This run uses the ASAP7 PDK with modified .lib files. The gates' delay, capacitance and power values were changed, so the results differ from those of the original ASAP7. The other PDK files (.lef, .gds, wire RC) are unchanged.

$ cat src/rtl/utf_pkg.sv
// Shared constants and state encoding for the UART receive/transmit framing path.
// Width constants are common to both directions so framing stays symmetric.
package utf_pkg;

    typedef enum logic [1:0] {
        S_IDLE    = 2'd0,
        S_COLLECT = 2'd1,
        S_PUSH    = 2'd2,
        S_ERR     = 2'd3
    } utf_state_e;

    localparam int POS_ARRAY   = 8;
    localparam int BYTE_IN     = 8;
    localparam int DATA_FIFO   = POS_ARRAY * BYTE_IN;
    localparam int MIN_BYTES   = 4;
    localparam int TIMEOUT_CYC = 1024;

endpackage

$ cat src/rtl/utf_timeout.sv
// Inter-byte silence counter: counts enabled cycles since the last clear and
// flags the cycle on which the silence window is used up.
module utf_timeout
    import utf_pkg::*;
#(
    parameter int timeout_cyc = TIMEOUT_CYC
) (
    input  logic sys_clk,
    input  logic sys_rst_l,
    input  logic clear_i,
    input  logic enable_i,
    output logic expired_o
);

    localparam int TW = $clog2(timeout_cyc);
    localparam logic [TW-1:0] LAST_CNT = TW'(timeout_cyc - 1);

    logic [TW-1:0] count_q;
    logic [TW-1:0] count_d;

    always_comb begin
        count_d = count_q;
        if (clear_i) begin
            count_d = '0;
        end else if (enable_i) begin
            count_d = count_q + 1'b1;
        end
    end

    always_ff @(posedge sys_clk) begin
        if (sys_rst_l) begin
            count_q <= '0;
        end else begin
            count_q <= count_d;
        end
    end

    assign expired_o = (count_q == LAST_CNT);

endmodule

$ cat src/rtl/log_utf.sv
// UART receive assembler: packs received bytes little-endian into one FIFO word,
// closing a frame after pos_array bytes or after a period of inter-byte silence.
module log_utf
    import utf_pkg::*;
#(
    parameter int pos_array   = POS_ARRAY,
    parameter int byte_in     = BYTE_IN,
    parameter int data_fifo   = pos_array * byte_in,
    parameter int min_bytes   = MIN_BYTES,
    parameter int timeout_cyc = TIMEOUT_CYC
) (
    input  logic                 sys_clk,
    input  logic                 sys_rst_l,
    input  logic [byte_in-1:0]   rx_data,
    input  logic                 rx_ready,
    input  logic                 fifo_full,
    output logic [data_fifo-1:0] D_fifo,
    output logic                 push,
    output logic                 frame_err,
    output logic                 overrun,
    output logic                 busy
);

    localparam int CW = $clog2(pos_array) + 1;
    localparam int IW = $clog2(pos_array);
    localparam logic [CW-1:0] LAST_C = CW'(pos_array - 1);
    localparam logic [CW-1:0] MIN_C  = CW'(min_bytes);

    utf_state_e    state_q;
    logic [CW-1:0] cont_q;
    logic          expired;
    logic          tmr_clear;
    logic          tmr_enable;
    logic          clr_asm;

    // The assembly register is wiped whenever the FSM returns to idle.
    assign clr_asm    = ((state_q == S_PUSH) && !fifo_full) || (state_q == S_ERR);
    assign tmr_enable = (state_q == S_COLLECT) && !rx_ready;
    assign tmr_clear  = (state_q != S_COLLECT) || rx_ready || expired;

    utf_timeout #(
        .timeout_cyc(timeout_cyc)
    ) u_timeout (
        .sys_clk  (sys_clk),
        .sys_rst_l(sys_rst_l),
        .clear_i  (tmr_clear),
        .enable_i (tmr_enable),
        .expired_o(expired)
    );

    generate
        for (genvar gi = 0; gi < pos_array; gi++) begin : g_byte
            logic [byte_in-1:0] byte_q;
            logic               we;

            assign we = rx_ready &&
                        (((state_q == S_IDLE) && (gi == 0)) ||
                         ((state_q == S_COLLECT) && (cont_q[IW-1:0] == IW'(gi))));

            always_ff @(posedge sys_clk) begin
                if (sys_rst_l || clr_asm) begin
                    byte_q <= '0;
                end else if (we) begin
                    byte_q <= rx_data;
                end
            end

            assign D_fifo[gi*byte_in +: byte_in] = byte_q;
        end
    endgenerate

    always_ff @(posedge sys_clk) begin
        if (sys_rst_l) begin
            state_q <= S_IDLE;
            cont_q  <= '0;
        end else begin
            case (state_q)
                S_IDLE: begin
                    if (rx_ready) begin
                        cont_q  <= CW'(1);
                        state_q <= S_COLLECT;
                    end
                end
                S_COLLECT: begin
                    // A byte arriving on the expiry cycle takes priority over the timeout.
                    if (rx_ready) begin
                        cont_q <= cont_q + 1'b1;
                        if (cont_q == LAST_C) begin
                            state_q <= S_PUSH;
                        end
                    end else if (expired) begin
                        state_q <= (cont_q >= MIN_C) ? S_PUSH : S_ERR;
                    end
                end
                S_PUSH: begin
                    if (!fifo_full) begin
                        state_q <= S_IDLE;
                        cont_q  <= '0;
                    end
                end
                S_ERR: begin
                    state_q <= S_IDLE;
                    cont_q  <= '0;
                end
                default: begin
                    state_q <= S_IDLE;
                    cont_q  <= '0;
                end
            endcase
        end
    end

    assign push      = !sys_rst_l && (state_q == S_PUSH) && !fifo_full;
    assign overrun   = !sys_rst_l && (state_q == S_PUSH) && rx_ready;
    assign frame_err = !sys_rst_l && (state_q == S_ERR);
    assign busy      = (state_q != S_IDLE);

endmodule

$ cat config.mk
export PLATFORM = asap7
export DESIGN_NAME = log_utf
export DESIGN_NICKNAME = d
export VERILOG_FILES = /design/src/rtl/utf_pkg.sv /design/src/rtl/utf_timeout.sv /design/src/rtl/log_utf.sv
export SDC_FILE = /design/constraint.sdc
export NUM_CORES = 1
export LEC_CHECK = 0
export ABC_CLOCK_PERIOD_IN_PS = 220
export CAP_MARGIN = 20
export CELL_PAD_IN_SITES_DETAIL_PLACEMENT = 1
export CELL_PAD_IN_SITES_GLOBAL_PLACEMENT = 2
export CORE_MARGIN = 1
export CORE_UTILIZATION = 35
export CORNER = WC
export DETAILED_ROUTE_END_ITERATION = 10
export DONT_BUFFER_PORTS = 1
export GPL_TIMING_DRIVEN = 0
export MAX_ROUTING_LAYER = M5
export PLACE_DENSITY_LB_ADDON = 0.1
export SKIP_LAST_GASP = 1
export SLEW_MARGIN = 20
export SYNTH_ARGS = -nofsm -noshare
export SYNTH_HDL_FRONTEND = slang
export SYNTH_SLANG_ARGS = --single-unit
export WC_NLDM_LIB_FILES = /design/modified/asap7sc7p5t_AO_RVT_SS_nldm_211120.lib /design/modified/asap7sc7p5t_INVBUF_RVT_SS_nldm_220122.lib /design/modified/asap7sc7p5t_OA_RVT_SS_nldm_211120.lib /design/modified/asap7sc7p5t_SIMPLE_RVT_SS_nldm_211120.lib /design/modified/asap7sc7p5t_SEQ_RVT_SS_nldm_220123.lib
$ cat constraint.sdc
# times in ps, capacitances in fF
create_clock -name sys_clk -period 220 [get_ports sys_clk]
set_input_delay 44 -clock sys_clk [delete_from_list [all_inputs] [get_ports sys_clk]]
set_output_delay 44 -clock sys_clk [all_outputs]
set_load 0.5 [all_outputs]
$ cat asap7_excerpts/config.mk
# Excerpt of asap7/config.mk
# The design's config.mk overrides what is set with ?=.
export DONT_USE_CELLS          = *x1p*_ASAP7* *xp*_ASAP7*
export DONT_USE_CELLS          += SDF* ICG*
export PLACE_DENSITY ?= 0.60
export MIN_ROUTING_LAYER       ?= M2
export MIN_CLK_ROUTING_LAYER   ?= M4
export MAX_ROUTING_LAYER       ?= M7
$ cat asap7_excerpts/tech.lef
# Excerpt of asap7/lef/asap7_tech_1x_201209.lef
LAYER M1
  TYPE ROUTING ;
  DIRECTION VERTICAL ;
  PITCH 0.036 ;
  WIDTH 0.018 ;
END M1
LAYER M2
  TYPE ROUTING ;
  DIRECTION HORIZONTAL ;
  WIDTH 0.018 ;
  PITCH 0.045 0.036 ;
END M2
LAYER M3
  TYPE ROUTING ;
  DIRECTION VERTICAL ;
  PITCH 0.036 ;
  WIDTH 0.018 ;
END M3
LAYER M4
  TYPE ROUTING ;
  DIRECTION HORIZONTAL ;
  PITCH 0.048 ;
  WIDTH 0.024 ;
END M4
LAYER M5
  TYPE ROUTING ;
  DIRECTION VERTICAL ;
  PITCH 0.048 ;
  WIDTH 0.024 ;
END M5
LAYER M6
  TYPE ROUTING ;
  DIRECTION HORIZONTAL ;
  PITCH 0.064 ;
  WIDTH 0.032 ;
END M6
LAYER M7
  TYPE ROUTING ;
  DIRECTION VERTICAL ;
  PITCH 0.064 ;
  WIDTH 0.032 ;
  TYPE ROUTING ;
  DIRECTION VERTICAL ;
END M7
# Excerpt of asap7/lef/asap7sc7p5t_28_R_1x_220121a.lef
SITE asap7sc7p5t
  CLASS CORE ;
  SIZE 0.054 BY 0.270 ;
END asap7sc7p5t
$ cat asap7_excerpts/setRC.tcl
# Excerpt of asap7/setRC.tcl
# kohm/um and fF/um, for estimates until the routed wires are extracted.
set_layer_rc -layer M2 -resistance 4.62311E-02 -capacitance 1.84542E-01
set_layer_rc -layer M3 -resistance 3.63251E-02 -capacitance 1.53955E-01
set_layer_rc -layer M4 -resistance 2.03083E-02 -capacitance 1.89434E-01
set_layer_rc -layer M5 -resistance 1.93005E-02 -capacitance 1.71593E-01
set_layer_rc -layer M6 -resistance 1.18619E-02 -capacitance 1.76146E-01
set_layer_rc -layer M7 -resistance 1.25311E-02 -capacitance 1.47030E-01
set_wire_rc -signal -resistance 3.23151E-02 -capacitance 1.73323E-01
set_wire_rc -clock -resistance 5.13971E-02 -capacitance 1.44549E-01
$ cat asap7_excerpts/modified/cells.lib
/* Modified .lib (not the original ASAP7 values) */
/* Excerpt of the modified library that the flow read. Cells: for some kinds of gate, the type with
   the most total area after synthesis of run 1. Some cells of the worst setup path after layout of
   run 1 are included. Delay tables are given for some arcs of that path, cut to the rows and
   columns near its slews and loads. Further tables are examples, with their first few index points
   only. Units and nominal conditions, the same in each file, are given once. Everything else is
   left out. */
/* /design/modified/asap7sc7p5t_AO_RVT_SS_nldm_211120.lib (modified) */
library (asap7sc7p5t_AO_RVT_SS_nldm_211120) {
  delay_model : table_lookup;
  capacitive_load_unit (1,ff);
  leakage_power_unit : "1pW";
  time_unit : "1ps";
  voltage_unit : "1V";
  input_threshold_pct_fall : 50;
  input_threshold_pct_rise : 50;
  nom_voltage : 0.63;
  output_threshold_pct_fall : 50;
  output_threshold_pct_rise : 50;
  slew_lower_threshold_pct_fall : 10;
  slew_lower_threshold_pct_rise : 10;
  slew_upper_threshold_pct_fall : 90;
  slew_upper_threshold_pct_rise : 90;
  lu_table_template (delay_template_7x7_x1) {
    variable_1 : input_net_transition;
    variable_2 : total_output_net_capacitance;
  }
  cell (AO21x1_ASAP7_75t_R) {
    area : 0.08748;
    leakage_power () {
      value : 893.519;
    }
    pin (Y) {
      direction : output;
      function : "(A1 * A2) + (B)";
      timing () {
        related_pin : "A1";
        timing_sense : positive_unate;
        timing_type : combinational;
        cell_rise (delay_template_7x7_x1) {
          index_1 ("5, 10, 20");
          index_2 ("0.72, 1.44, 2.88");
          values ( \
            "13.2464, 16.0652, 21.2584", \
            "13.9243, 16.7447, 21.9372", \
            "15.2353, 18.0374, 23.2316" \
          );
        }
      }
    }
    pin (A1) {
      direction : input;
      capacitance : 0.40646;
    }
    pin (A2) {
      direction : input;
      capacitance : 0.417319;
    }
    pin (B) {
      direction : input;
      capacitance : 0.418021;
    }
  }
}
/* /design/modified/asap7sc7p5t_INVBUF_RVT_SS_nldm_220122.lib (modified) */
library (asap7sc7p5t_INVBUF_RVT_SS_nldm_211120) {
  lu_table_template (delay_template_7x7_x1) {
    variable_1 : input_net_transition;
    variable_2 : total_output_net_capacitance;
  }
  cell (BUFx12f_ASAP7_75t_R) {
    area : 0.26244;
    leakage_power () {
      value : 8147.09;
    }
    pin (Y) {
      direction : output;
      function : "A";
    }
    pin (A) {
      direction : input;
      capacitance : 1.74063;
    }
  }
  cell (BUFx6f_ASAP7_75t_R) {
    area : 0.1458;
    pin (Y) {
      direction : output;
      function : "A";
      timing () {
        related_pin : "A";
        timing_sense : positive_unate;
        timing_type : combinational;
        cell_fall (delay_template_7x7_x1) {
          index_1 ("20, 40");
          index_2 ("2.88, 5.76");
          values ( \
            "23.9108, 26.7198", \
            "29.6217, 32.4498" \
          );
        }
      }
    }
    pin (A) {
      direction : input;
      capacitance : 0.895392;
    }
  }
  cell (INVx1_ASAP7_75t_R) {
    area : 0.04374;
    leakage_power () {
      value : 431.366;
    }
    pin (Y) {
      direction : output;
      function : "!A";
      timing () {
        related_pin : "A";
        timing_sense : negative_unate;
        timing_type : combinational;
        cell_rise (delay_template_7x7_x1) {
          index_1 ("5, 10, 20");
          index_2 ("0.72, 1.44");
          values ( \
            "5.2661, 7.75035", \
            "6.20392, 8.7053", \
            "8.0613, 10.6153" \
          );
        }
      }
    }
    pin (A) {
      direction : input;
      capacitance : 0.584554;
    }
  }
}
/* /design/modified/asap7sc7p5t_OA_RVT_SS_nldm_211120.lib (modified) */
library (asap7sc7p5t_OA_RVT_SS_nldm_211120) {
  lu_table_template (delay_template_7x7_x1) {
    variable_1 : input_net_transition;
    variable_2 : total_output_net_capacitance;
  }
  power_lut_template (power_template_7x7_x1) {
    variable_1 : input_transition_time;
    variable_2 : total_output_net_capacitance;
  }
  cell (OA211x2_ASAP7_75t_R) {
    area : 0.11664;
    leakage_power () {
      value : 852.994;
    }
    pin (Y) {
      direction : output;
      function : "(A1 * B * C) + (A2 * B * C)";
      timing () {
        related_pin : "A1";
        timing_sense : positive_unate;
        timing_type : combinational;
        cell_rise (delay_template_7x7_x1) {
          index_1 ("5, 10");
          index_2 ("1.44, 2.88, 5.76");
          values ( \
            "22.7003, 26.615, 33.1679", \
            "23.5328, 27.4379, 33.9988" \
          );
        }
      }
      internal_power () {
        related_pin : "C";
        when : "(!A1 * A2 * B)";
        rise_power (power_template_7x7_x1) {
          index_1 ("5, 10, 20");
          index_2 ("1.44, 2.88, 5.76");
          values ( \
            "0.125457, 0.128745, 0.13342", \
            "0.124868, 0.128165, 0.132883", \
            "0.123829, 0.127388, 0.13204" \
          );
        }
      }
    }
    pin (A1) {
      direction : input;
      capacitance : 0.488719;
    }
    pin (A2) {
      direction : input;
      capacitance : 0.519915;
    }
    pin (B) {
      direction : input;
      capacitance : 0.394137;
    }
    pin (C) {
      direction : input;
      capacitance : 0.405168;
    }
  }
}
/* /design/modified/asap7sc7p5t_SIMPLE_RVT_SS_nldm_211120.lib (modified) */
library (asap7sc7p5t_SIMPLE_RVT_SS_nldm_211120) {
  lu_table_template (delay_template_7x7_x1) {
    variable_1 : input_net_transition;
    variable_2 : total_output_net_capacitance;
  }
  power_lut_template (power_template_7x7_x1) {
    variable_1 : input_transition_time;
    variable_2 : total_output_net_capacitance;
  }
  cell (AND3x1_ASAP7_75t_R) {
    area : 0.08748;
    leakage_power () {
      value : 814.212;
    }
    pin (Y) {
      direction : output;
      function : "(A * B * C)";
    }
    pin (A) {
      direction : input;
      capacitance : 0.510261;
    }
    pin (B) {
      direction : input;
      capacitance : 0.475354;
    }
    pin (C) {
      direction : input;
      capacitance : 0.474619;
    }
  }
  cell (AND3x2_ASAP7_75t_R) {
    area : 0.10206;
    pin (Y) {
      direction : output;
      function : "(A * B * C)";
      timing () {
        related_pin : "B";
        timing_sense : positive_unate;
        timing_type : combinational;
        cell_rise (delay_template_7x7_x1) {
          index_1 ("10, 20");
          index_2 ("1.44, 2.88");
          values ( \
            "36.0328, 41.741", \
            "38.1051, 43.8147" \
          );
        }
      }
    }
    pin (A) {
      direction : input;
      capacitance : 0.509703;
    }
    pin (B) {
      direction : input;
      capacitance : 0.473818;
    }
    pin (C) {
      direction : input;
      capacitance : 0.504266;
    }
  }
  cell (NAND2x1_ASAP7_75t_R) {
    area : 0.08748;
    leakage_power () {
      value : 428.358;
    }
    pin (Y) {
      direction : output;
      function : "(!A) + (!B)";
      timing () {
        related_pin : "A";
        timing_sense : negative_unate;
        timing_type : combinational;
        cell_rise (delay_template_7x7_x1) {
          index_1 ("5, 10");
          index_2 ("0.72, 1.44, 2.88");
          values ( \
            "8.15195, 10.7368, 15.7976", \
            "9.04738, 11.6544, 16.7363" \
          );
        }
      }
      internal_power () {
        related_pin : "B";
        rise_power (power_template_7x7_x1) {
          index_1 ("5, 10, 20");
          index_2 ("0.72, 1.44, 2.88");
          values ( \
            "0.0851587, 0.0878224, 0.08976", \
            "0.0816613, 0.0849965, 0.0873065", \
            "0.0789454, 0.0807444, 0.0841121" \
          );
        }
      }
    }
    pin (A) {
      direction : input;
      capacitance : 0.73067;
    }
    pin (B) {
      direction : input;
      capacitance : 0.730311;
    }
  }
  cell (NOR2x1_ASAP7_75t_R) {
    area : 0.08748;
    leakage_power () {
      value : 852.094;
    }
    pin (Y) {
      direction : output;
      function : "(!A * !B)";
    }
    pin (A) {
      direction : input;
      capacitance : 0.949607;
    }
    pin (B) {
      direction : input;
      capacitance : 0.965211;
    }
  }
  cell (NOR2x2_ASAP7_75t_R) {
    area : 0.1458;
    pin (Y) {
      direction : output;
      function : "(!A * !B)";
      timing () {
        related_pin : "A";
        timing_sense : negative_unate;
        timing_type : combinational;
        cell_rise (delay_template_7x7_x1) {
          index_1 ("5, 10, 20, 40");
          index_2 ("1.44, 2.88, 5.76");
          values ( \
            "11.4644, 15.3429, 23.0008", \
            "12.7971, 16.7026, 24.3891", \
            "15.099, 19.0297, 26.7453", \
            "18.2019, 22.8452, 31.0427" \
          );
        }
      }
    }
    pin (A) {
      direction : input;
      capacitance : 1.82823;
    }
    pin (B) {
      direction : input;
      capacitance : 1.94649;
    }
  }
  cell (OR3x1_ASAP7_75t_R) {
    area : 0.08748;
    leakage_power () {
      value : 624.905;
    }
    pin (Y) {
      direction : output;
      function : "(A) + (B) + (C)";
      timing () {
        related_pin : "A";
        timing_sense : positive_unate;
        timing_type : combinational;
        cell_rise (delay_template_7x7_x1) {
          index_1 ("5, 10");
          index_2 ("0.72, 1.44, 2.88");
          values ( \
            "9.43289, 11.8226, 16.4017", \
            "10.288, 12.6895, 17.2902" \
          );
        }
      }
    }
    pin (A) {
      direction : input;
      capacitance : 0.554671;
    }
    pin (B) {
      direction : input;
      capacitance : 0.516012;
    }
    pin (C) {
      direction : input;
      capacitance : 0.516538;
    }
  }
  cell (XNOR2x2_ASAP7_75t_R) {
    area : 0.16038;
    leakage_power () {
      value : 2197.57;
    }
    pin (Y) {
      direction : output;
      function : "(A * B) + (!A * !B)";
      timing () {
        related_pin : "A";
        timing_sense : positive_unate;
        timing_type : combinational;
        when : "B";
        cell_rise (delay_template_7x7_x1) {
          index_1 ("5, 10");
          index_2 ("1.44, 2.88, 5.76");
          values ( \
            "22.2359, 26.3395, 33.4299", \
            "23.1587, 27.2638, 34.3548" \
          );
        }
      }
    }
    pin (A) {
      direction : input;
      capacitance : 0.911213;
    }
    pin (B) {
      direction : input;
      capacitance : 0.867379;
    }
  }
}
/* /design/modified/asap7sc7p5t_SEQ_RVT_SS_nldm_220123.lib (modified) */
library (asap7sc7p5t_SEQ_RVT_SS_nldm_220123) {
  lu_table_template (delay_template_7x7) {
    variable_1 : input_net_transition;
    variable_2 : total_output_net_capacitance;
  }
  power_lut_template (passive_power_template_7x1) {
    variable_1 : input_transition_time;
  }
  cell (DFFHQNx1_ASAP7_75t_R) {
    area : 0.2916;
    leakage_power () {
      value : 2266.73;
    }
    pin (QN) {
      direction : output;
      function : "IQN";
      timing () {
        related_pin : "CLK";
        timing_sense : non_unate;
        timing_type : rising_edge;
        cell_fall (delay_template_7x7) {
          index_1 ("20, 40, 80");
          index_2 ("1.44, 2.88");
          values ( \
            "46.3002, 53.6258", \
            "50.1236, 57.451", \
            "56.0767, 63.401" \
          );
        }
      }
    }
    pin (CLK) {
      direction : input;
      capacitance : 0.477903;
      internal_power () {
        when : "(!D * !QN)";
        fall_power (passive_power_template_7x1) {
          index_1 ("5, 10, 20");
          values ( \
            "0.23919, 0.238075, 0.235904" \
          );
        }
      }
    }
    pin (D) {
      direction : input;
      capacitance : 0.561457;
    }
    ff (IQN,IQNN) {
      clocked_on : "CLK";
      next_state : "!D";
    }
  }
}
# results with the modified .lib
# == Yosys cells after proc, flatten, opt, wreduce, memory -nomap -nowiden ==
# Cells that the tools add are included.
# totals
regBits,80
in_bits,12
output_inout_bits,68
elab_cells,79
# classes
addsub,2
n_lt_le_gt_ge,1
n_eq_ne,18
muxes,11
n_reduce_logical,36
# ops
operator,n
logical AND 1 bit,22
one-hot mux 4 bit (4 select lines),1
equality test 3 bit (second input constant),4
two-way mux 4 bit,3
adder 10 x 1 -> 10 bit (second input constant),1
equality test 10 bit (second input constant),1
two-way mux 2 bit,5
one-hot mux 2 bit (4 select lines),1
equality test 3 x 2 -> 1 bit (second input constant),2
!= test 2 bit (second input constant),3
logical OR 1 bit,5
adder 4 x 1 -> 4 bit (second input constant),1
equality test 2 bit (second input constant),2
equality test 4 x 3 -> 1 bit (second input constant),1
>= comparator 4 x 3 -> 1 bit (second input constant),1
AND reduction 4 bit,1
equality test 3 x 1 -> 1 bit (second input constant),1
zero test 1 bit,3
zero test 3 bit,1
!= test 3 x 2 -> 1 bit (second input constant),1
!= test 3 bit (second input constant),1
AND reduction 3 bit,1
equality test 2 x 1 -> 1 bit (second input constant),1
zero test 2 bit,1
4 further kinds,4

# == Logic depth before layout (Yosys ltp) ==
# Gate-level depths: netlist of run 1.
# logic_depth
word_depth,5
mapped_depth,8

# == By module ==
# Synthesis of run 1 repeated with hierarchy kept, for this count alone.
# hier_totals
cells_unflattened,402
hier_area_um2,51.774
# by_module_without_submodules
module,instances,cells_each,area_per_inst_um2,seq_area_each_um2
log_utf,1,357,45.315,20.412
utf_timeout,1,45,6.459,2.916

# == Worst setup path before layout of run 1 ==
# No wires, ideal clock.
# synth_path
kind,register -> register
start,register state_q[1]
end,register g_byte[3].byte_q[6]
setup_time_ps,15.3
arrival_time_ps,203.6
setup_slack_ps,1.0
path_stages_with_launch,9
n_path_buf,3
path_cell_list,DFFHQNx1 NAND2x1 OR2x2 BUFx12f OR4x2 BUFx12f BUFx12f NAND2x1 OA211x2
# synth_via
elab_chain_cells,4
# synth_lines
item,line_no,source
"start, declared",log_utf.sv:29,utf_state_e state_q;
"start signal, assigned",log_utf.sv:92,state_q <= (cont_q >= MIN_C) ? S_PUSH : S_ERR;
equality test 2 bit,log_utf.sv:37,assign clr_asm = ((state_q == S_PUSH) && !fifo_full) || (state_q == S_ERR);
logical AND 1 bit,log_utf.sv:37,
logical OR 1 bit,log_utf.sv:37,
logical OR 1 bit,log_utf.sv:61,if (sys_rst_l || clr_asm) begin
"end signal, assigned",log_utf.sv:64,byte_q <= rx_data;
"end, declared",log_utf.sv:53,logic [byte_in-1:0] byte_q;
# Several ways; a longest one is shown, not always the timed one.
# A chain may end at the register's enable or synchronous reset.

# == Worst setup path in the final report of run 1 ==
# layout_path
start,register state_q[1]
end,output overrun
# layout_via
elab_chain_cells,3
# layout_lines
item,line_no,source
equality test 2 bit,log_utf.sv:114,assign overrun = !sys_rst_l && (state_q == S_PUSH) && rx_ready;
logical AND 1 bit (2 in series),log_utf.sv:114,
"end, declared",log_utf.sv:20,"output logic overrun,"
# No other way between the ends.

# == Use of the excerpt's cells after synthesis of run 1 ==
# synth_cell_usage
cell_type,n,total_area_um2
DFFHQNx1,80,23.328
OA211x2,70,8.165
NAND2x1,71,6.211
BUFx12f,13,3.412
INVx1,75,3.280
OR3x1,8,0.700
AO21x1,7,0.612
AND3x1,6,0.525
NOR2x1,2,0.175
XNOR2x2,1,0.160
BUFx6f,1,0.146
AND3x2,1,0.102
other types (18),59,5.963
all cells,394,52.780

# == Slew, load and delay along the final worst setup path of run 1 ==
# Loads are pin plus wire capacitance. Wire resistance can move a delay away from a plain table lookup.
# layout_launch
kind,register -> output
launch_clk_at_ps,73.5
# layout_arcs
cell_type,arc,edges,input_wire_delay_ps,input_transition_ps,load_fF,arc_delay_ps,t_out_ps
DFFHQNx1,CLK -> QN,rise -> fall,0.0,30.8,1.47,48.5,122.0
BUFx6f,A -> Y,fall -> fall,0.1,22.6,3.85,25.5,147.6
NOR2x2,A -> Y,fall -> rise,0.3,11.7,1.46,13.2,161.1
AND3x2,B -> Y,rise -> rise,0.1,18.0,0.67,34.6,195.8
# layout_path_end
arrival_time_ps,195.9
required_time_ps,176.0
setup_slack_ps,-19.9

# results with the modified .lib
==> impl_metrics.py, run 1 <==
metrics = {
    "yosys": {
        "synth_cells": 394,
        "synth.area.top_cells": "DFFHQNx1 (44%), OA211x2 (15%), NAND2x1 (12%)",
        "synth_flop_cell": "DFFHQNx1",
        "yosysWarnings": 1,
        "syn-num-nets": 406,
        "synth_common_cells": "DFFHQNx1 (80), INVx1 (75), NAND2x1 (71), OA211x2 (70), BUFx2 (16)",
        "synth_area_um2": 52.8,
        "async_flop_share": 0,
        "yosysUniqueCellTypes": 30,
        "netlist.area_leader.share": 0.442,
        "yosysMostFrequentCell": "DFFHQNx1",
        "yosysTopAreaCell": "DFFHQNx1",
        "synth-seq-area-share": 0.442,
        "avgSynthCellArea_um2": 0.134,
        "ys_seq_elements": 80,
    },
    "timing": {
        "fmax_ghz": 4.17,
        "hold_slack_ps": 13.8,
        "finalSetupViolations": 51,
        "fin_worst_skew_ps": 4.16,
        "slew_headroom": 0.789,
        "fin_tns_setup_ps": -426,
        "period_minus_slack_ps": 240,
        "slew_viol_final": 0,
        "setup_slack_ps": -19.9,
        "hold_violations": 0,
        "grt_setup_unrepaired": "yes",
        "period_share": 1.09,
        "worstMarginPinSlew_ps": 67.5,
    },
    "route": {
        "drt-initial-drc-count": 105,
        "dr_total_vias": 3543,
        "route.detailed.drc": 0,
        "drt_first_pass_iters": 4,
        "routed_wirelength_um": 1210,
        "routed_via_density": 6.65,
        "wl_per_cell_um": 2.26,
        "final_antenna_net_count": 0,
    },
    "cts": {
        "clockRootBuffer": "BUFx4",
        "clk_pin_slew_ps": 31,
        "cts.path.max_buffers": 2,
        "htreeDepth": 3,
        "clock_latency_ps": 74,
        "numCtsBuffers": 9,
        "cts_sinks": 80,
        "cts_tree": "built",
    },
    "setup_path": {
        "critPathKind": "flop to primary output",
        "critPathMaxStageDelay_ps": 48,
        "critPathCaptureType": "primary output",
        "cp.arrival_ps": 196,
        "cp_cell_sequence": "BUFx6f > NOR2x2 > AND3x2",
        "critical_path.max_fanout": 3,
        "required_ps": 176,
        "startpoint_type": "flop",
        "slowest_stage": "DFFHQNx1",
    },
    "floorplanning": {
        "die_w_um": 14.3,
        "row_count": 45,
        "io_pins": 80,
        "start_util": 0.356,
        "die_area_um2": 204,
        "core_area_um2": 148,
        "die_h_um": 14.3,
    },
    "global_route": {
        "grt-ovfl-total": 0,
        "first_global_vias": 3312,
        "grt_max_degree": 17,
        "grt_pass1_wl_um": 1770,
        "groute.usage.overall": 0.0906,
    },
    "power_and_ir_drop": {
        "switching_share": 0.330,
        "switchingPower_mw": 0.182,
        "seqPwrFrac": 0.353,
        "leakagePower_nw": 548,
        "vdd_drop_max_mv": 3.53,
        "p_clk_frac": 0.444,
        "p_int_mw": 0.368,
        "design_power_total_mw": 0.550,
        "combPwrFrac": 0.202,
        "power_density_nw_per_um2": 8800,
    },
    "place": {
        "place.gp.congestion": 0.573,
        "dpl_worst_slack_ps": -29.0,
        "portBuffers": 0,
        "dp_hpwl_um": 784,
        "dpl_cell_area_um2": 55.4,
        "dp_cells": 484,
    },
    "final_layout": {
        "nNetsFinal": 450,
        "final_area_um2": 62.5,
        "drive_gt1_frac": 0.418,
        "syn2layout_area_growth_pct": 18.4,
        "stdcell_count": 533,
        "antenna_cells": 0,
        "fin_util": 0.422,
    },
    "outcome": {
        "violations": "negative setup slack",
        "status": "complete, but fails checks",
    },
    "worst_hold_path": {
        "holdCritPathClass": "input pin to flop",
    },
    "flow_run": {
        "max_cap_violations": 0,
    },
}
-- routing by layer --
layer,share of wire,wire (µm),global-route usage,vias up
M1,-,-,-,1372
M2,0.45,539,0.170,1952
M3,0.46,557,0.127,160
M4,0.049,59,0.0161,59
M5,0.040,48,0.0289,0
M6,0,0,-,0
M7,0,0,-,-
-- worst paths after layout --
path | startpoint | end | slack, ps | cells past startpoint
worst max-delay path | state_q[1] | overrun | -20 | 3
worst max register to register | state_q[1] | g_byte[7].byte_q[3] | -14 | 6
worst min-delay path | sys_rst_l | state_q[1] | 14 | 3
worst min register to register | cont_q[3] | cont_q[3] | 46 | 1
-- logic make-up (layout without fill, tap and decap cells) --
logic type / after synthesis / in the layout / share of synthesized area
compound gates: 88 / 88 / 0.194
buf+inv: 112 / 159 / 0.164
flops: 80 / 80 / 0.442
xor+xnor: 2 / 2 / 0.00608
simple gates: 112 / 114 / 0.194
-- worst max-delay path: cells and delay by family, from the launching register on --
family,cells,cell delay (ps)
buf+inv,1,25
flops,1,48
simple gates,2,48
-- sequential cells by signal (all words and copies together) (netlist names) --
signal and flops:
g_byte.byte_q 64, cont_q 4, state_q 2, u_timeout.count_q 10
-- power groups by stage --
| stage | logic (mW) | registers [mW] | clock network (mW) |
|---|---|---|---|
| global placement | 0.0752 | 0.202 | 0 |
| global route | 0.118 | 0.195 | 0.260 |
| CTS | 0.0894 | 0.195 | 0.248 |
| detailed placement | 0.0753 | 0.202 | 0 |
| floorplan | 0.0624 | 0.201 | 0 |
| finish | 0.111 | 0.194 | 0.244 |
-- cell type report --
type                    instances  area [µm²]
inverters                      75        3.32
fillers                       901        85.8
multi-input cells             204        21.7
plain buffers                  26        4.39
clock buffers                  15        2.26
flip-flops and latches         80        23.3
clock inverters                 1      0.0729
well taps                      90        2.62
repair buffers                 42        4.84
-- layout by cell type, fill, tap and decap left out, types with 2 or more instances in the layout --
master / synthesis / layout
OR4x2: 6 / 6
AND2x2: 4 / 2
OR3x1: 8 / 8
INVx2: 0 / 3
BUFx2: 16 / 14
BUFx4: 0 / 10
OR4x1: 4 / 4
AND3x4: 1 / 2
BUFx10: 0 / 4
BUFx3: 5 / 20
DFFHQNx1: 80 / 80
NAND2x2: 0 / 3
AO21x1: 7 / 6
BUFx6f: 1 / 20
AND2x4: 0 / 3
OR2x2: 5 / 4
NAND2x1: 71 / 68
BUFx12f: 13 / 13
AND3x1: 6 / 5
AND4x1: 3 / 3
OAI21x1: 5 / 5
INVx1: 75 / 72
OA211x2: 70 / 70
-- repair_timing --
action | 4_1_cts | 5_1_grt
pin swaps | 9 | 28
setup buffers | 20 | 12
gates resized for setup | 24 | 32
hold endpoints to repair | 5 | 2
hold buffers | 3 | 2
cloned | 0 | 7
endpoints found under the setup margin | 69 | 61
Power figures use the tool's default switching activity.
==> run 2: changes to the inputs <==
PLACE_DENSITY = 0.71   (was not set)
PLACE_DENSITY_LB_ADDON = not set   (was 0.1)
# results with the modified .lib
==> run 2 against run 1 <==
Against the previous run:
- highest routed layer unchanged
- worst setup slack worse by 4.7 ps
- critical endpoint is now g_byte[6].byte_q[5]
- largest power group unchanged
- register-to-register slack worse by 10 ps
- the run still ends with negative setup slack unresolved
- combinational power is 9.9% lower
==> impl_metrics.py, run 2 (same netlist as run 1, synthesis figures left out) <==
metrics = {
    "final_layout": {
        "stdcell_count": 519,
        "largestRegisters": "g_byte.byte_q x64, u_timeout.count_q x10, cont_q x4",
        "antenna_cells": 0,
        "drive_gt1_frac": 0.396,
        "final_cell_mix": "DFFHQNx1 (80), INVx1 (72), OA211x2 (70), NAND2x1 (68), BUFx3 (17)",
        "syn2layout_area_growth_pct": 14.0,
        "fin_util": 0.406,
        "top_register": "g_byte.byte_q",
        "nNetsFinal": 436,
        "largest_reg_flops": 64,
        "final_common_cell": "DFFHQNx1",
    },
    "setup_path": {
        "critPathMaxStageDelay_ps": 49,
        "critPathCaptureType": "flop",
        "rrSetupSlack_ps": -25,
        "path_delay_family": "buffers and inverters",
        "startpoint_type": "flop",
        "critical_path.max_fanout": 10,
        "cp.arrival_ps": 316,
        "timing.rr.start": "state_q[1]",
        "cp.buffers_inverters": 5,
        "rr_worst_depth": 8,
        "reg2reg_to": "g_byte[6].byte_q[5]",
        "required_ps": 291,
        "slowest_stage": "DFFHQNx1",
        "critPathKind": "flop to flop",
        "cp_common_cell": "BUFx12f",
        "cp_cell_sequence": "BUFx6f > BUFx12f > BUFx4f > AO21x1 > BUFx3 > AND2x4 > BUFx12f > OA211x2",
    },
    "timing": {
        "fmax_ghz": 4.09,
        "period_share": 1.11,
        "grt_setup_unrepaired": "yes",
        "hold_violations": 0,
        "finalSetupViolations": 76,
        "hold_slack_ps": 15.5,
        "setup_slack_ps": -24.5,
        "worstMarginPinSlew_ps": 58.2,
        "slew_viol_final": 0,
        "period_minus_slack_ps": 245,
        "fin_worst_skew_ps": 4.84,
        "slew_headroom": 0.818,
    },
    "route": {
        "drt-initial-drc-count": 72,
        "drt_first_pass_iters": 3,
        "final_antenna_net_count": 0,
        "wl_m2_um": 494,
        "wl_per_cell_um": 2.21,
        "wl_m4_um": 67,
        "routed_wirelength_um": 1150,
        "routed_via_density": 6.65,
        "route.detailed.drc": 0,
        "dr_total_vias": 3449,
        "m3WireLength_um": 535,
    },
    "floorplanning": {
        "start_util": 0.356,
        "row_count": 45,
        "core_area_um2": 148,
        "die_h_um": 14.3,
        "io_pins": 80,
        "die_w_um": 14.3,
        "die_area_um2": 204,
    },
    "cts": {
        "htreeDepth": 3,
        "cts_tree": "built",
        "cts.path.max_buffers": 2,
        "cts_sinks": 80,
        "clk_pin_slew_ps": 31,
        "numCtsBuffers": 9,
        "clockRootBuffer": "BUFx4",
        "clock_latency_ps": 75,
    },
    "power_and_ir_drop": {
        "p_int_mw": 0.318,
        "switching_share": 0.369,
        "power_density_nw_per_um2": 8380,
        "combPwrFrac": 0.199,
        "vdd_drop_max_mv": 3.40,
        "seqPwrFrac": 0.385,
        "p_clk_frac": 0.415,
        "design_power_total_mw": 0.504,
        "leakagePower_nw": 509,
        "switchingPower_mw": 0.186,
    },
    "place": {
        "dp_hpwl_um": 775,
        "dp_cells": 484,
        "place.gp.congestion": 0.562,
        "portBuffers": 0,
        "dpl_worst_slack_ps": -24.9,
    },
    "global_route": {
        "grt-ovfl-total": 0,
        "groute.usage.overall": 0.0894,
        "grt_pass1_wl_um": 1750,
        "first_global_vias": 3317,
        "grt_max_degree": 17,
    },
    "outcome": {
        "status": "complete, but fails checks",
        "violations": "negative setup slack",
    },
    "worst_hold_path": {
        "holdCritStartpoint": "fifo_full",
        "min_path_cells": 3,
        "holdPathEnd": "cont_q[0]",
        "holdCritPathClass": "input pin to flop",
    },
    "flow_run": {
        "max_cap_violations": 0,
    },
}
==> run 2: worst max-delay path by stage <==
stage	startpoint	end	slack [ps]	depth (start not counted)
floorplan	state_q[1]	g_byte[3].byte_q[6]	1	8
global placement	sys_rst_l	g_byte[6].byte_q[1]	-26	5
detailed placement	sys_rst_l	g_byte[6].byte_q[7]	-25	5
CTS	state_q[1]	overrun	-24	3
global route	state_q[1]	frame_err	-33	4
finish	state_q[1]	g_byte[6].byte_q[5]	-25	8
==> run 2: final cells by class <==
class / count / area (µm²)
buffer: 27 / 4.48
clock buffer: 11 / 1.44
clock inverter: 5 / 0.394
fill: 912 / 88.1
inverter: 75 / 3.32
multi-input combinational: 203 / 21.5
sequential: 80 / 23.3
tap: 90 / 2.62
timing repair buffer: 28 / 3.08
==> run 2: what timing repair did <==
| item | 4_1_cts | 5_1_grt |
|---|---|---|
| pin swaps | 6 | 10 |
| resized for setup | 23 | 25 |
| setup endpoints to repair | 69 | 62 |
| hold buffers | 4 | 0 |
| setup buffers | 11 | 12 |
| hold endpoints to repair | 6 | 0 |
| cloned | 0 | 3 |
==> run 2: layer usage <==
layer | up-vias | global-route usage | share of wire
M4 | 57 | 0.0224 | 0.058
M5 | 0 | 0.0299 | 0.044
M1 | 1343 | - | -
M6 | 0 | - | 0
M7 | - | - | 0
M2 | 1893 | 0.157 | 0.43
M3 | 156 | 0.128 | 0.47
==> run 2: stage by stage <==
| step | instance area (µm²) | setup TNS, ps |
|---|---|---|
| 5_1_grt | 60.2 | -1760 |
| 3_5_place_dp | 55.4 | -1243 |
| 6_report | 60.2 | -1285 |
| 3_3_place_gp | 55.4 | -1232 |
| 2_1_floorplan | 52.8 | 0 |
| 4_1_cts | 57.3 | -73.6 |
==> run 2: worst reg2reg max path: stages (launching register included) <==
cell      delay, ps
DFFHQNx1         49
BUFx6f           26
BUFx12f          22
BUFx4f           21
AO21x1           20
BUFx3            23
AND2x4           26
BUFx12f          23
OA211x2          33
==> run 2: power by group through the flow <==
stage / clock network [mW] / registers, mW / logic (mW)
6_report: 0.210 / 0.194 / 0.100
4_1_cts: 0.212 / 0.194 / 0.0863
3_5_place_dp: 0 / 0.202 / 0.0745
3_3_place_gp: 0 / 0.202 / 0.0744
5_1_grt: 0.223 / 0.195 / 0.107
2_1_floorplan: 0 / 0.201 / 0.0624
==> run 3: changes to the inputs <==
--- a/config.mk
+++ b/config.mk
@@ -8,3 +8,3 @@
 export ABC_CLOCK_PERIOD_IN_PS = 220
-export CAP_MARGIN = 20
+export CAP_MARGIN = 10
 export CELL_PAD_IN_SITES_DETAIL_PLACEMENT = 1
==> constraint.sdc (replaced) <==
# times in ps, capacitances in fF
create_clock -name sys_clk -period 220 [get_ports sys_clk]
set_input_delay 22 -clock sys_clk [delete_from_list [all_inputs] [get_ports sys_clk]]
set_output_delay 22 -clock sys_clk [all_outputs]
set_load 0.5 [all_outputs]
# results with the modified .lib
==> run 3 against run 2 <==
Against the previous run:
- the flow still finishes with violations (negative setup slack)
- clock skew barely moved
- flip-flop and latch count did not move
- sequential share of layout area fell by 0.18 points
- hold slack got worse by 8.7 ps
- die area did not move
- global-route usage barely moved
- fmax rose by 7.9%
- wire length fell by 0.44%
- utilization rose by 0.19 points
- critical endpoint is now overrun
- largest power group unchanged
==> impl_metrics.py, run 3 (same netlist as run 1, synthesis figures left out) <==
metrics = {
    "cts": {
        "cts_sinks": 80,
        "cts_tree": "built",
        "cts.path.max_buffers": 2,
        "htreeDepth": 3,
        "clock_latency_ps": 75,
        "clockRootBuffer": "BUFx4",
        "clk_pin_slew_ps": 31,
        "numCtsBuffers": 9,
    },
    "floorplanning": {
        "start_util": 0.356,
        "die_h_um": 14.3,
        "row_count": 45,
        "die_w_um": 14.3,
        "die_area_um2": 204,
        "core_area_um2": 148,
        "io_pins": 80,
    },
    "final_layout": {
        "drive_gt1_frac": 0.420,
        "multi_input_area_um2": 21.0,
        "antenna_cells": 0,
        "final_common_cell": "DFFHQNx1",
        "largestRegisters": "g_byte.byte_q x64, u_timeout.count_q x10, cont_q x4",
        "nNetsFinal": 459,
        "register_area_um2": 23.3,
        "final_cell_mix": "DFFHQNx1 (80), INVx1 (72), NAND2x1 (71), OA211x2 (70), BUFx3 (33)",
        "syn2layout_area_growth_pct": 14.5,
        "fin_util": 0.408,
        "largest_reg_flops": 64,
        "stdcell_count": 542,
        "top_register": "g_byte.byte_q",
        "fill_cells": 928,
    },
    "timing": {
        "setup_slack_ps": -6.64,
        "period_share": 1.03,
        "grt_setup_unrepaired": "yes",
        "period_minus_slack_ps": 227,
        "finalSetupViolations": 2,
        "worstMarginPinSlew_ps": 59.3,
        "slew_viol_final": 0,
        "hold_violations": 0,
        "fmax_ghz": 4.41,
        "slew_headroom": 0.815,
        "fin_worst_skew_ps": 4.81,
    },
    "place": {
        "place.gp.congestion": 0.562,
        "dp_cells": 484,
        "portBuffers": 0,
        "dp_hpwl_um": 775,
    },
    "global_route": {
        "groute.usage.overall": 0.0899,
        "use_m3": 0.130,
        "top_usage_layer": "M2",
        "grt-ovfl-total": 0,
        "first_global_vias": 3376,
        "grt_pass1_wl_um": 1770,
        "grt_max_degree": 17,
        "use_m2": 0.157,
        "grtUsagem4": 0.0220,
    },
    "power_and_ir_drop": {
        "leakagePower_nw": 510,
        "p_clk_frac": 0.419,
        "combPwrFrac": 0.190,
        "switching_share": 0.369,
        "switchingPower_mw": 0.184,
        "p_int_mw": 0.314,
        "power_density_nw_per_um2": 8250,
        "vdd_drop_max_mv": 3.00,
        "seqPwrFrac": 0.392,
    },
    "worst_hold_path": {
        "holdCritPathClass": "input pin to flop",
        "holdPathEnd": "state_q[1]",
        "holdCritStartpoint": "sys_rst_l",
        "min_path_cells": 4,
    },
    "flow_run": {
        "max_cap_violations": 0,
    },
    "setup_path": {
        "path_delay_family": "flip-flops",
        "critPathCaptureType": "primary output",
        "rr_worst_depth": 7,
        "cp_cell_sequence": "BUFx6f > NOR2x2 > AND3x2",
        "critPathKind": "flop to primary output",
        "critical_path.max_fanout": 8,
        "cp.buffers_inverters": 1,
        "cp.arrival_ps": 205,
        "reg2reg_to": "state_q[1]",
        "rrSetupSlack_ps": 6,
        "startpoint_type": "flop",
        "timing.rr.start": "cont_q[0]",
        "required_ps": 198,
        "critPathMaxStageDelay_ps": 53,
        "slowest_stage": "DFFHQNx1",
    },
    "route": {
        "routed_wirelength_um": 1140,
        "route.detailed.drc": 0,
        "drt_first_pass_iters": 4,
        "routed_via_density": 6.58,
        "drt-initial-drc-count": 82,
        "wl_m2_um": 479,
        "wl_m4_um": 75,
        "dr_total_vias": 3566,
        "wl_per_cell_um": 2.11,
        "m3WireLength_um": 536,
        "final_antenna_net_count": 0,
    },
    "outcome": {
        "violations": "negative setup slack",
        "status": "complete, but fails checks",
    },
}
run 3: changes by cell type in the layout (fill, tap and decap cells not counted):
cell / before / now
NAND2x2: 3 / 0
BUFx3: 17 / 33
OR2x6: 1 / 0
BUFx4: 10 / 9
AND2x6: 1 / 0
NAND2x1: 68 / 71
AND3x2: 1 / 2
OR2x2: 4 / 5
AND3x4: 2 / 1
BUFx2: 13 / 28
BUFx12f: 13 / 7
run 3: worst max-delay path by stage:
stage          startpoint                  end  slack [ps]  depth (start not counted)
6_report       state_q[1]              overrun          -7                          3
5_1_grt        state_q[1]              overrun         -19                          3
4_1_cts        state_q[1]              overrun         -10                          3
3_5_place_dp    cont_q[0]           state_q[1]         -11                          7
3_3_place_gp    cont_q[0]           state_q[1]         -11                          7
2_1_floorplan  state_q[1]  g_byte[3].byte_q[6]           1                          8
run 3: metrics by stage:
| step | setup TNS [ps] | setup slack (ps) | hold slack, ps | total power, mW | area (µm²) |
|---|---|---|---|---|---|
| global route | -46.0 | -18.7 | 1.55 | 0.519 | 60.4 |
| floorplan | 0 | 1.05 | 44.4 | 0.263 | 52.8 |
| global placement | -135 | -10.8 | 46.7 | 0.277 | 55.4 |
| CTS | -16.3 | -9.57 | 3.54 | 0.492 | 57.6 |
| finish | -10.1 | -6.64 | 6.73 | 0.499 | 60.4 |
| detailed placement | -141 | -11.0 | 47.0 | 0.277 | 55.4 |
run 3: worst reg2reg max path, stage delays in order (launching register included):
cell      delay [ps]
DFFHQNx1          45
BUFx6f            26
INVx2             11
AND3x1            32
AO21x1            19
AND4x1            37
AO32x1            19
BUFx3             18
run 3: cell type report:
| class | instances | share of cell area |
|---|---|---|
| multi-input combinational | 202 | 0.347 |
| sequential | 80 | 0.386 |
| clock buffer | 11 | 0.0239 |
| tap | 90 | 0.0434 |
| timing repair buffer | 51 | 0.0762 |
| buffer | 28 | 0.0622 |
| clock inverter | 5 | 0.00651 |
| inverter | 75 | 0.0550 |
run 3: power groups by stage:
stage	registers (mW)	clock network, mW	logic (mW)
2_1_floorplan	0.201	0	0.0624
6_report	0.195	0.209	0.0945
4_1_cts	0.195	0.212	0.0847
3_5_place_dp	0.202	0	0.0745
5_1_grt	0.196	0.222	0.101
3_3_place_gp	0.202	0	0.0744
run 3: timing repair:
action	CTS	global route
endpoints found under the hold margin	78	0
hold buffers	17	0
pin swaps	1	10
gates cloned	0	1
endpoints found under the setup margin	69	71
setup buffers	9	25
resized for setup	13	7
run 3: metal layers:
| metal | vias up | part of all wire |
|---|---|---|
| M2 | 1946 | 0.42 |
| M6 | 0 | 0 |
| M1 | 1388 | - |
| M3 | 173 | 0.47 |
| M7 | - | 0 |
| M4 | 59 | 0.066 |
| M5 | 0 | 0.045 |
